$ cat src/rtl/guess_capture_if.sv
// guess_capture_if: guess handshake between the capture front end and the game FSM
//   enable       consumer is accepting guesses
//   guess_ready  consumer takes guess_bits this cycle
//   guess_valid  guess_bits holds a captured guess
//   guess_bits   switch pattern captured at press
//   armed        front end is ready; next press is captured
//   sw_clear     synchronised switches are all 0
interface guess_capture_if #(parameter int WIDTH = 5);
  logic             enable;
  logic             guess_ready;
  logic             guess_valid;
  logic [WIDTH-1:0] guess_bits;
  logic             armed;
  logic             sw_clear;
  modport master (output enable, guess_ready, input guess_valid, guess_bits, armed, sw_clear);
  modport slave  (input enable, guess_ready, output guess_valid, guess_bits, armed, sw_clear);
endinterface

$ cat src/rtl/guess_capture.sv
// guess_capture: synchronises and debounces the guess key, emits one held guess per clean press
//   CLOCK_50  system clock
//   resetN    asynchronous active-low reset
//   key_n     raw guess key, active-low, asynchronous
//   sw        raw guess switches, asynchronous
//   gif       guess handshake (slave side)
module guess_capture #(
  parameter int WIDTH           = 5,
  parameter int DEBOUNCE_CYCLES = 500000,
  parameter int CNT_W           = 20
) (
  input  logic             CLOCK_50,
  input  logic             resetN,
  input  logic             key_n,
  input  logic [WIDTH-1:0] sw,
  guess_capture_if.slave   gif
);
  typedef enum logic [1:0] {ARM, READY, HOLD, WAIT_REL} state_t;
  localparam logic [CNT_W-1:0] CNT_LAST = CNT_W'(DEBOUNCE_CYCLES - 1);
  state_t           state_q, state_d;
  logic             key_s1_q, key_s1_d, key_s2_q, key_s2_d;
  logic [WIDTH-1:0] sw_s1_q, sw_s1_d, sw_s2_q, sw_s2_d;
  logic             deb_q, deb_d, deb_prev_q, deb_prev_d;
  logic [CNT_W-1:0] cnt_q, cnt_d;
  logic [1:0]       start_q, start_d;
  logic             valid_q, valid_d, armed_q, armed_d;
  logic [WIDTH-1:0] bits_q, bits_d;
  logic             flip, press, sw_clear;
  assign sw_clear        = sw_s2_q == '0;
  assign gif.sw_clear    = sw_clear;
  assign gif.guess_valid = valid_q;
  assign gif.guess_bits  = bits_q;
  assign gif.armed       = armed_q;
  always_comb begin
    key_s1_d   = key_n;
    key_s2_d   = key_s1_q;
    sw_s1_d    = sw;
    sw_s2_d    = sw_s1_q;
    start_d    = {start_q[0], 1'b1};
    flip       = (key_s2_q != deb_q) && (cnt_q == CNT_LAST);
    cnt_d      = (key_s2_q == deb_q || flip) ? '0 : cnt_q + 1'b1;
    deb_d      = flip ? key_s2_q : deb_q;
    deb_prev_d = deb_q;
    press      = deb_prev_q & ~deb_q;
    state_d    = state_q;
    bits_d     = bits_q;
    case (state_q)
      // Arming waits until the sync chain holds real samples and the raw key reads released,
      // so a key held down through reset is never mistaken for a fresh press.
      ARM:      if (start_q[1] && key_s2_q && deb_q && sw_clear && gif.enable) state_d = READY;
      READY:    if (!gif.enable) state_d = ARM;
                else if (press) begin
                  state_d = HOLD;
                  bits_d  = sw_s2_q;
                end
      HOLD:     if (gif.guess_ready || !gif.enable) state_d = WAIT_REL;
      WAIT_REL: if (deb_q) state_d = ARM;
      default:  state_d = ARM;
    endcase
    valid_d = state_d == HOLD;
    armed_d = state_d == READY;
  end
  always_ff @(posedge CLOCK_50 or negedge resetN) begin
    if (!resetN) begin
      key_s1_q   <= 1'b1;
      key_s2_q   <= 1'b1;
      sw_s1_q    <= '0;
      sw_s2_q    <= '0;
      deb_q      <= 1'b1;
      deb_prev_q <= 1'b1;
      cnt_q      <= '0;
      start_q    <= '0;
      state_q    <= ARM;
      valid_q    <= 1'b0;
      armed_q    <= 1'b0;
      bits_q     <= '0;
    end else begin
      key_s1_q   <= key_s1_d;
      key_s2_q   <= key_s2_d;
      sw_s1_q    <= sw_s1_d;
      sw_s2_q    <= sw_s2_d;
      deb_q      <= deb_d;
      deb_prev_q <= deb_prev_d;
      cnt_q      <= cnt_d;
      start_q    <= start_d;
      state_q    <= state_d;
      valid_q    <= valid_d;
      armed_q    <= armed_d;
      bits_q     <= bits_d;
    end
  end
endmodule

$ cat src/flat_wrapper.sv
// flat-port wrapper written by rule: the top's interface ports become plain ports
module guess_capture_flat 
#(
  parameter int WIDTH           = 5,
  parameter int DEBOUNCE_CYCLES = 500000,
  parameter int CNT_W           = 20
)
  (CLOCK_50, resetN, key_n, sw, gif_enable, gif_guess_ready, gif_guess_valid, gif_guess_bits, gif_armed, gif_sw_clear);
  guess_capture_if #(.WIDTH(WIDTH)) gif_i ();
  input  logic CLOCK_50;
  input  logic resetN;
  input  logic key_n;
  input  logic [WIDTH-1:0] sw;
  input wire logic [$bits(gif_i.enable)-1:0] gif_enable;
  input wire logic [$bits(gif_i.guess_ready)-1:0] gif_guess_ready;
  output wire logic [$bits(gif_i.guess_valid)-1:0] gif_guess_valid;
  output wire logic [$bits(gif_i.guess_bits)-1:0] gif_guess_bits;
  output wire logic [$bits(gif_i.armed)-1:0] gif_armed;
  output wire logic [$bits(gif_i.sw_clear)-1:0] gif_sw_clear;
  assign gif_i.enable = gif_enable;
  assign gif_i.guess_ready = gif_guess_ready;
  assign gif_guess_valid = gif_i.guess_valid;
  assign gif_guess_bits = gif_i.guess_bits;
  assign gif_armed = gif_i.armed;
  assign gif_sw_clear = gif_i.sw_clear;
  guess_capture #(.WIDTH(WIDTH), .DEBOUNCE_CYCLES(DEBOUNCE_CYCLES), .CNT_W(CNT_W)) u_core (.CLOCK_50(CLOCK_50), .resetN(resetN), .key_n(key_n), .sw(sw), .gif(gif_i));
endmodule
$ cat config.mk
export PLATFORM = asap7
export DESIGN_NAME = guess_capture_flat
export DESIGN_NICKNAME = d
export VERILOG_FILES = /design/src/rtl/guess_capture_if.sv /design/src/rtl/guess_capture.sv /design/src/flat_wrapper.sv
export SDC_FILE = /design/constraint.sdc
export NUM_CORES = 1
export LEC_CHECK = 0
export BUFFER_PORTS_ARGS = -buffer_cell BUFx2_ASAP7_75t_R
export CAP_MARGIN = 25
export CORE_ASPECT_RATIO = 0.5
export CORE_MARGIN = 2
export CORE_UTILIZATION = 52
export CORNER = TC
export DETAILED_ROUTE_END_ITERATION = 7
export PLACE_DENSITY_LB_ADDON = 0.1
export SYNTH_ARGS = -nofsm -noshare
export SYNTH_HDL_FRONTEND = slang
export SYNTH_SLANG_ARGS = --single-unit
$ cat constraint.sdc
# times in ps, capacitances in fF
create_clock -name CLOCK_50 -period 350 [get_ports CLOCK_50]
set_input_delay 52.5 -clock CLOCK_50 [delete_from_list [all_inputs] [get_ports CLOCK_50]]
set_output_delay 52.5 -clock CLOCK_50 [all_outputs]
set_load 1 [all_outputs]
==> impl_metrics.env, run 1 <==
export IMPL_timing_critical_path_to="u_core.cnt_q[14]"
export IMPL_diodes=0
export IMPL_r2r_start="u_core.cnt_q[0]"
export IMPL_cts_clk_slew_worst_paths_ps=47
export IMPL_routabilityCongestion=0.514
export IMPL_dpl_cell_area_um2=33.5
export IMPL_vias=1803
export IMPL_fillers=308
export IMPL_cp_top_family="compound AO/OA/AOI/OAI gates"
export IMPL_via_per_inst=6.20
export IMPL_fin_crit_sh=0.816
export IMPL_critPathArrivalTime_ps=341
export IMPL_grt_pass1_vias=1694
export IMPL_rsz0062_at_grt="no"
export IMPL_grt_remaining_overflow=0
export IMPL_ys_seq_area_frac=0.576
export IMPL_cts_buffers=5
export IMPL_rr_endpoint="u_core.cnt_q[14]"
export IMPL_synthToLayoutAreaGrowth_pct=18.0
export IMPL_synth_avg_cell_area_um2=0.168
export IMPL_grt_pass1_wl_um=756
export IMPL_synth_ff_type="DFFASRHQNx1"
export IMPL_rrSetupSlack_ps=65
export IMPL_post_route_min_period_ps=285
export IMPL_synth_most_common_cell="DFFASRHQNx1"
export IMPL_initial_core_util=0.545
export IMPL_hp_class="in -> reg"
export IMPL_synth_seq_cells=45
export IMPL_grt_start_max_net_pins=30
export IMPL_peakVddDrop_mv=3.29
export IMPL_finClkSkew_ps=5.88
export IMPL_drc=0
export IMPL_syn_inst=176
export IMPL_die_h_um=9.34
export IMPL_p_leak_nw=22.6
export IMPL_synthArstFlopShare=1.00
export IMPL_io_buffers=17
export IMPL_critPathSlowestCell="DFFASRHQNx1"
export IMPL_cts_tree="built"
export IMPL_status="completed"
export IMPL_comb_power_share=0.083
export IMPL_worstPathRequired_ps=405
export IMPL_cp_depth=4
export IMPL_drv_cap=0
export IMPL_post_synth_top_area_cell="DFFASRHQNx1"
export IMPL_die_w_um=14.7
export IMPL_powerDensity_nw_per_um2=5450
export IMPL_clock_latency_ps=58
export IMPL_hold_viol=0
export IMPL_pwr_share_clk=0.396
export IMPL_clock_root_buffer="BUFx2"
export IMPL_startpoint_type="register"
export IMPL_rows=19
export IMPL_max_clock_freq_mhz=3500
export IMPL_switching_share=0.353
export IMPL_wl_per_cell_um=1.52
export IMPL_worstSetupPathType="reg -> reg"
export IMPL_synthTopCellsByArea="DFFASRHQNx1 (58%), NAND2x1 (4.1%), INVx1 (4.0%)"
export IMPL_startpoint="u_core.cnt_q[0]"
export IMPL_intPower_w=0.000123
export IMPL_relSlewSlack=0.588
export IMPL_cp_cell_sequence="OR4x1, OR3x1, OA31x2, OA211x2"
export IMPL_ioPinCount=18
export IMPL_syn_area_um2=29.6
export IMPL_synth_top_area_frac=0.576
export IMPL_grt_usage=0.0416
export IMPL_first_pass_iters=2
export IMPL_nets=262
export IMPL_finalSetupTns_ps=0
export IMPL_seqPwrFrac=0.521
export IMPL_design_area_um2=34.9
export IMPL_drtAntennaViolNets=0
export IMPL_setup_viol=0
export IMPL_netlist_top_cells_count="DFFASRHQNx1 (45), INVx1 (27), NAND2x1 (14)"
export IMPL_h_tree_depth=2
export IMPL_p_sw_w=0.0000672
export IMPL_slowest_delay_ps=84
export IMPL_clock_path_buffers=2
export IMPL_cp_max_fo=19
export IMPL_worst_slew_pin_slew_ps=132
export IMPL_numClockSinks=45
export IMPL_hpwlAfterDp_um=328
export IMPL_die_area_um2=137
export IMPL_wirelength_um=441
export IMPL_reg2regPathDepth=4
export IMPL_end_kind="register"
export IMPL_yosysUniqueCellTypes=28
export IMPL_core_area_um2=54.3
export IMPL_cp_buffers_inverters=0
export IMPL_drt_iter0_markers=56
export IMPL_final_layout_size_suffix_gt1_frac=0.285
export IMPL_slew_viol_final=0
export IMPL_ys_warnings_count=1
[timing repair]
| action | CTS | global route |
|---|---|---|
| hold buffers | 6 | 4 |
| resized for setup | 0 | 0 |
| setup buffers | 0 | 0 |
| setup endpoints to repair | 0 | 0 |
| hold endpoints to repair | 6 | 4 |
[cell type report]
class,instances,area [um^2],area share
Sequential cell,45,17.1,0.489
Multi-Input combinational cell,98,10.7,0.307
Timing Repair Buffer,29,2.14,0.0614
Tie cell,46,2.01,0.0576
Inverter,27,1.18,0.0338
Tap cell,38,1.11,0.0317
Clock buffer,5,0.365,0.0104
Clock inverter,3,0.321,0.00919
[cell families after synthesis]
family                    after synthesis  share of synthesized area
and+or+nand+nor                        71                      0.239
DFF                                    45                      0.576
buffers and inverters                  32                     0.0596
AOI/OAI and AO/OA                      23                      0.102
xor gates and xnor gates                4                     0.0217
other                                   1                    0.00148
[sequential cells by signal, indices dropped and copies added, names as in the netlist]
name	cells
u_core.cnt_q	20
u_core.deb_prev_d	1
u_core.deb_prev_q	1
u_core.gif.armed	1
u_core.gif.guess_bits	5
u_core.gif.guess_valid	1
u_core.key_s1_q	1
u_core.key_s2_q	1
u_core.start_q	2
u_core.state_q	2
u_core.sw_s1_q	5
u_core.sw_s2_q	5
[cell usage in the layout, fill, tap and decap left out, drive strengths merged]
master,count
AND4,2
OAI21,6
NAND3,1
OR5,2
OR4,10
AOI211,1
TIEHI,46
INV,30
AO31,3
XNOR2,1
OR2,5
XOR2,3
OA211,2
AND5,2
NOR2,4
OR3,9
BUF,34
AO21,2
AND2,5
NOR3,3
NAND2,14
OA21,8
OA31,1
DFFASRHQN,45
AND3,14
[power by group through the flow]
stage / Clock (W) / Sequential, W / Combinational [W]
global placement: 0 / 0.000103 / 0.0000136
floorplan: 0 / 0.000103 / 0.00000867
finish: 0.0000753 / 0.0000992 / 0.0000157
CTS: 0.0000770 / 0.0000992 / 0.0000148
global route: 0.0000814 / 0.0000994 / 0.0000169
detailed placement: 0 / 0.000103 / 0.0000138
[stage by stage]
step                      utilization  setup slack [ps]  cells  total power [W]  hold slack, ps
final                           0.643              64.6    291         0.000190            4.28
after global routing            0.643              55.2    291         0.000198          0.0527
after CTS                       0.638              64.1    287         0.000191           0.655
after detailed placement        0.617              72.8    273         0.000117            47.5
after global placement          0.617              76.3    273         0.000116            46.9
after floorplan                     -              87.6    221         0.000111            25.8
[per-layer routing]
layer  share of wire  global-route usage  wire (um)
M2              0.40              0.0948        177
M7                 0                   0          0
M4             0.091              0.0179         40
M6                 0                   0          0
M5             0.034              0.0126         15
M3              0.47              0.0787        208
[how the worst min path moves through the flow]
stage	start	to	slack, ps	cells after the start
floorplan	resetN	u_core.deb_prev_d	26	0
global placement	u_core.sw_s1_q[4]	u_core.sw_s2_q[4]	47	1
detailed placement	u_core.sw_s1_q[4]	u_core.sw_s2_q[4]	47	1
CTS	key_n	u_core.key_s1_q	0.7	2
global route	sw[0]	u_core.sw_s1_q[0]	0.05	2
finish	sw[0]	u_core.sw_s1_q[0]	4	2
Note: power is estimated with default switching activity, not from simulation.
==> run 2, diff against run 1 <==
==> constraint.sdc (replaced) <==
# times in ps, capacitances in fF
create_clock -name CLOCK_50 -period 300 [get_ports CLOCK_50]
set_input_delay 45 -clock CLOCK_50 [delete_from_list [all_inputs] [get_ports CLOCK_50]]
set_output_delay 45 -clock CLOCK_50 [all_outputs]
set_load 1 [all_outputs]
==> impl_metrics.env, run 2 (same netlist as run 1, synthesis figures left out) <==
export IMPL_startpoint="u_core.cnt_q[2]"
export IMPL_m3_length_um=221
export IMPL_wirelength_um=460
export IMPL_synthToLayoutAreaGrowth_pct=20.7
export IMPL_critPathArrivalTime_ps=326
export IMPL_worst_slew_pin_slew_ps=148
export IMPL_whs_ps=5.41
export IMPL_rr_endpoint="u_core.cnt_q[10]"
export IMPL_cp_depth=5
export IMPL_final_layout_size_suffix_gt1_frac=0.309
export IMPL_slowest_delay_ps=76
export IMPL_grt_usage=0.0428
export IMPL_timing_critical_path_to="u_core.cnt_q[10]"
export IMPL_grt_start_max_net_pins=33
export IMPL_grt_remaining_overflow=0
export IMPL_first_pass_iters=2
export IMPL_nets=271
export IMPL_cp_max_fo=7
export IMPL_regMostFlops="u_core.cnt_q"
export IMPL_rows=19
export IMPL_rsz0062_at_grt="no"
export IMPL_routed_wl_m4_um=39
export IMPL_cpMostUsedCell="OR4x1"
export IMPL_via_per_inst=6.13
export IMPL_die_h_um=9.34
export IMPL_drv_cap=0
export IMPL_die_w_um=14.7
export IMPL_max_clock_freq_mhz=3560
export IMPL_fillers=298
export IMPL_wl_per_cell_um=1.53
export IMPL_cp_top_family="simple AND/OR/NAND/NOR gates"
export IMPL_drtAntennaViolNets=0
export IMPL_vias=1839
export IMPL_cp_buffers_inverters=1
export IMPL_wl_m2_um=190
export IMPL_status="completed"
export IMPL_final_cell_mix="TIEHIx1 (46), DFFASRHQNx1 (45), BUFx2 (35)"
export IMPL_diodes=0
export IMPL_hp_class="in -> async"
export IMPL_ioPinCount=18
export IMPL_cp_cell_sequence="OR4x1, BUFx6f, OR4x1, XOR2x2, AND2x4"
export IMPL_finalSetupTns_ps=0
export IMPL_hpwlAfterDp_um=338
export IMPL_clock_path_buffers=2
export IMPL_slew_viol_final=0
export IMPL_peakVddDrop_mv=2.94
export IMPL_rrSetupSlack_ps=19
export IMPL_cts_buffers=5
export IMPL_cts_tree="built"
export IMPL_fin_crit_sh=0.935
export IMPL_p_leak_nw=23.9
export IMPL_clock_root_buffer="BUFx2"
export IMPL_initial_core_util=0.545
export IMPL_cts_resized=0
export IMPL_r2r_start="u_core.cnt_q[2]"
export IMPL_grt_pass1_vias=1752
export IMPL_routabilityCongestion=0.497
export IMPL_h_tree_depth=2
export IMPL_hold_viol=0
export IMPL_drt_iter0_markers=37
export IMPL_cts_clk_slew_worst_paths_ps=44
export IMPL_setup_viol=0
export IMPL_post_route_min_period_ps=281
export IMPL_core_area_um2=54.3
export IMPL_drc=0
export IMPL_grt_pass1_wl_um=782
export IMPL_numClockSinks=45
export IMPL_largest_reg_flops=20
export IMPL_critPathSlowestCell="DFFASRHQNx1"
export IMPL_die_area_um2=137
export IMPL_powerDensity_nw_per_um2=6170
export IMPL_relSlewSlack=0.538
export IMPL_end_kind="register"
export IMPL_finClkSkew_ps=6.28
export IMPL_layout_commonest_cell="TIEHIx1"
export IMPL_io_buffers=17
export IMPL_worstSetupPathType="reg -> reg"
export IMPL_clock_latency_ps=57
export IMPL_worstPathRequired_ps=345
export IMPL_reg2regPathDepth=5
export IMPL_startpoint_type="register"
run 2: cell count changes in the layout (fill, tap and decap cells not counted):
| cell | before | now |
|---|---|---|
| BUFx3 | 2 | 7 |
| INVx3 | 0 | 1 |
| BUFx6f | 0 | 2 |
| INVx5 | 0 | 1 |
| INVx4 | 1 | 0 |
| INVx6 | 2 | 0 |
| BUFx2 | 32 | 35 |
run 2: timing repair:
item | CTS | global route
endpoints found under the setup margin | 0 | 2
setup buffers | 0 | 3
hold buffers | 12 | 0
hold endpoints to repair | 6 | 0
run 2: cell type report:
type / count / area (um^2) / area share
Multi-Input combinational cell: 98 / 10.7 / 0.300
Tap cell: 38 / 1.11 / 0.0310
Inverter: 27 / 1.18 / 0.0331
Clock buffer: 6 / 0.437 / 0.0122
Clock inverter: 2 / 0.175 / 0.00490
Tie cell: 46 / 2.01 / 0.0563
Sequential cell: 45 / 17.1 / 0.478
Timing Repair Buffer: 38 / 3.02 / 0.0845
run 2: through the flow:
stage / power, W / setup WS [ps] / util / std cells / instance area, um^2
final: 0.000220 / 19.4 / 0.658 / 300 / 35.7
after floorplan: 0.000130 / 37.6 / - / 221 / 31.6
after CTS: 0.000220 / 7.12 / 0.652 / 297 / 35.4
after detailed placement: 0.000137 / 15.1 / 0.625 / 277 / 33.9
after global routing: 0.000227 / 11.1 / 0.658 / 300 / 35.7
after global placement: 0.000137 / 18.5 / 0.625 / 277 / 33.9
run 2: worst min path at each step:
| stage | startpoint | endpoint | slack (ps) |
|---|---|---|---|
| after floorplan | resetN | u_core.deb_prev_d | 18 |
| after global placement | u_core.sw_s1_q[4] | u_core.sw_s2_q[4] | 47 |
| after detailed placement | u_core.sw_s1_q[3] | u_core.sw_s2_q[3] | 47 |
| after CTS | resetN | u_core.gif.armed | 7 |
| after global routing | resetN | u_core.gif.armed | 7 |
| final | resetN | u_core.gif.guess_bits[0] | 5 |
run 2: report_power, final:
part	total, W	internal, W	leakage, nW	switching (W)
logic	0.0000218	0.00000888	16.3	0.0000129
clock network	0.0000834	0.0000239	0.614	0.0000595
registers	0.000115	0.000113	6.91	0.00000193
total	0.000220	0.000146	23.9	0.0000743
run 2: routing by layer:
metal / track usage / vias to the layer above / part of all wire
M1: - / 711 / -
M2: 0.0964 / 1040 / 0.41
M3: 0.0823 / 77 / 0.48
M4: 0.0185 / 11 / 0.085
M5: 0.0120 / 0 / 0.022
M6: 0 / 0 / 0
M7: 0 / - / 0
==> run 3, diff against run 2 <==
--- a/config.mk
+++ b/config.mk
@@ -7,9 +7,9 @@
 export LEC_CHECK = 0
 export BUFFER_PORTS_ARGS = -buffer_cell BUFx2_ASAP7_75t_R
 export CAP_MARGIN = 25
-export CORE_ASPECT_RATIO = 0.5
+export CORE_ASPECT_RATIO = 0.9
 export CORE_MARGIN = 2
-export CORE_UTILIZATION = 52
+export CORE_UTILIZATION = 35
 export CORNER = TC
 export DETAILED_ROUTE_END_ITERATION = 7
 export PLACE_DENSITY_LB_ADDON = 0.1
==> impl_metrics.env, run 3 (same netlist as run 1, synthesis figures left out) <==
export IMPL_status="completed"
export IMPL_cts_clk_slew_worst_paths_ps=47
export IMPL_worst_slew_pin_slew_ps=142
export IMPL_clock_root_buffer="BUFx2"
export IMPL_hp_class="in -> reg"
export IMPL_cts_hold_buf=12
export IMPL_die_area_um2=174
export IMPL_final_cell_mix="TIEHIx1 (46), DFFASRHQNx1 (45), BUFx2 (35)"
export IMPL_cts_resized=0
export IMPL_max_clock_freq_mhz=3560
export IMPL_via_per_inst=5.46
export IMPL_wl_per_cell_um=1.42
export IMPL_powerDensity_nw_per_um2=6170
export IMPL_diodes=0
export IMPL_wirelength_um=462
export IMPL_cts_setup_buffers=0
export IMPL_multiInputGateArea_um2=10.7
export IMPL_hpwlAfterDp_um=341
export IMPL_clock_path_buffers=2
export IMPL_grt_remaining_overflow=0
export IMPL_grt_pass1_wl_um=795
export IMPL_drtAntennaViolNets=0
export IMPL_fin_crit_sh=0.935
export IMPL_finalSetupTns_ps=0
export IMPL_nets=272
export IMPL_grt_usage=0.0338
export IMPL_initial_core_util=0.368
export IMPL_grt_start_max_net_pins=31
export IMPL_critPathArrivalTime_ps=322
export IMPL_io_buffers=17
export IMPL_cp_max_fo=19
export IMPL_layout_commonest_cell="TIEHIx1"
export IMPL_peakVddDrop_mv=2.28
export IMPL_numClockSinks=45
export IMPL_p_leak_nw=24.2
export IMPL_final_layout_size_suffix_gt1_frac=0.312
export IMPL_first_pass_iters=3
export IMPL_hold_viol=0
export IMPL_grt_pass1_vias=1654
export IMPL_die_h_um=12.7
export IMPL_worstPathRequired_ps=341
export IMPL_drv_cap=0
export IMPL_place_inst=304
export IMPL_final_cell_count_no_fill=325
export IMPL_seqCellArea_um2=17.1
export IMPL_cts_tree="built"
export IMPL_rows=31
export IMPL_die_w_um=13.7
export IMPL_h_tree_depth=2
export IMPL_regMostFlops="u_core.cnt_q"
export IMPL_core_area_um2=80.5
export IMPL_post_route_min_period_ps=281
export IMPL_largest_reg_flops=20
export IMPL_setup_viol=0
export IMPL_min_path_cells=3
export IMPL_drt_iter0_markers=39
export IMPL_worstSetupPathType="reg -> reg"
export IMPL_startpoint_type="register"
export IMPL_fillers=463
export IMPL_ioPinCount=18
export IMPL_finClkSkew_ps=6.20
export IMPL_relSlewSlack=0.555
export IMPL_vias=1773
export IMPL_cts_buffers=5
export IMPL_end_kind="register"
export IMPL_rsz0062_at_grt="no"
export IMPL_slew_viol_final=0
export IMPL_drc=0
export IMPL_reg2regPathDepth=4
export IMPL_routabilityCongestion=0.534
export IMPL_synthToLayoutAreaGrowth_pct=23.4
export IMPL_clock_latency_ps=58
[run 3: area by class of cell]
type                       count  area share
timing repair buffer          39      0.0831
tie                           46      0.0551
clock inverter                 3     0.00879
multi-input combinational     98       0.294
inverter                      27      0.0323
sequential                    45       0.467
tap                           62      0.0495
clock buffer                   5     0.00998
[run 3: final timing paths]
path / startpoint / end / slack [ps]
max in group asynchronous: resetN / u_core.gif.armed / 202
worst max register to register: u_core.cnt_q[17] / u_core.cnt_q[18] / 19
min in group asynchronous: resetN / u_core.sw_s1_q[0] / 14
worst min-delay path: sw[4] / u_core.sw_s1_q[4] / 12
worst max-delay path: u_core.cnt_q[17] / u_core.cnt_q[18] / 19
worst min register to register: u_core.start_q[0] / u_core.start_q[1] / 44
[run 3: stage by stage]
step                utilization  instance area (um^2)  power, W  setup WS, ps  hold slack, ps
finish                    0.454                  36.5  0.000225          19.4            11.6
global route              0.454                  36.5  0.000235          11.6            5.15
CTS                       0.453                  36.4  0.000228          21.8            1.89
detailed placement        0.433                  34.9  0.000138          29.6            47.3
global placement          0.433                  34.9  0.000137          30.5            46.7
floorplan                     -                  31.6  0.000130          37.6            18.3
[run 3: layer usage]
metal	wire length, um	vias to the layer above	share of wire	global-route usage
M4	25	15	0.054	0.0140
M6	0	0	0	0
M2	208	995	0.45	0.0779
M1	-	713	-	-
M3	216	50	0.47	0.0642
M5	11	0	0.024	0.00899
M7	0	-	0	0
[run 3: critical path: stages, from the launching register on]
cell and delay [ps]:
DFFASRHQNx1 84, NOR3x1 32, NAND3x1 32, OA31x2 67, AND3x2 43
[run 3: power breakdown]
group	total, W	switching (W)	internal, W
Clock	0.0000895	0.0000654	0.0000241
Sequential	0.000115	0.00000194	0.000113
Combinational	0.0000208	0.0000125	0.00000833
Total	0.000225	0.0000798	0.000146
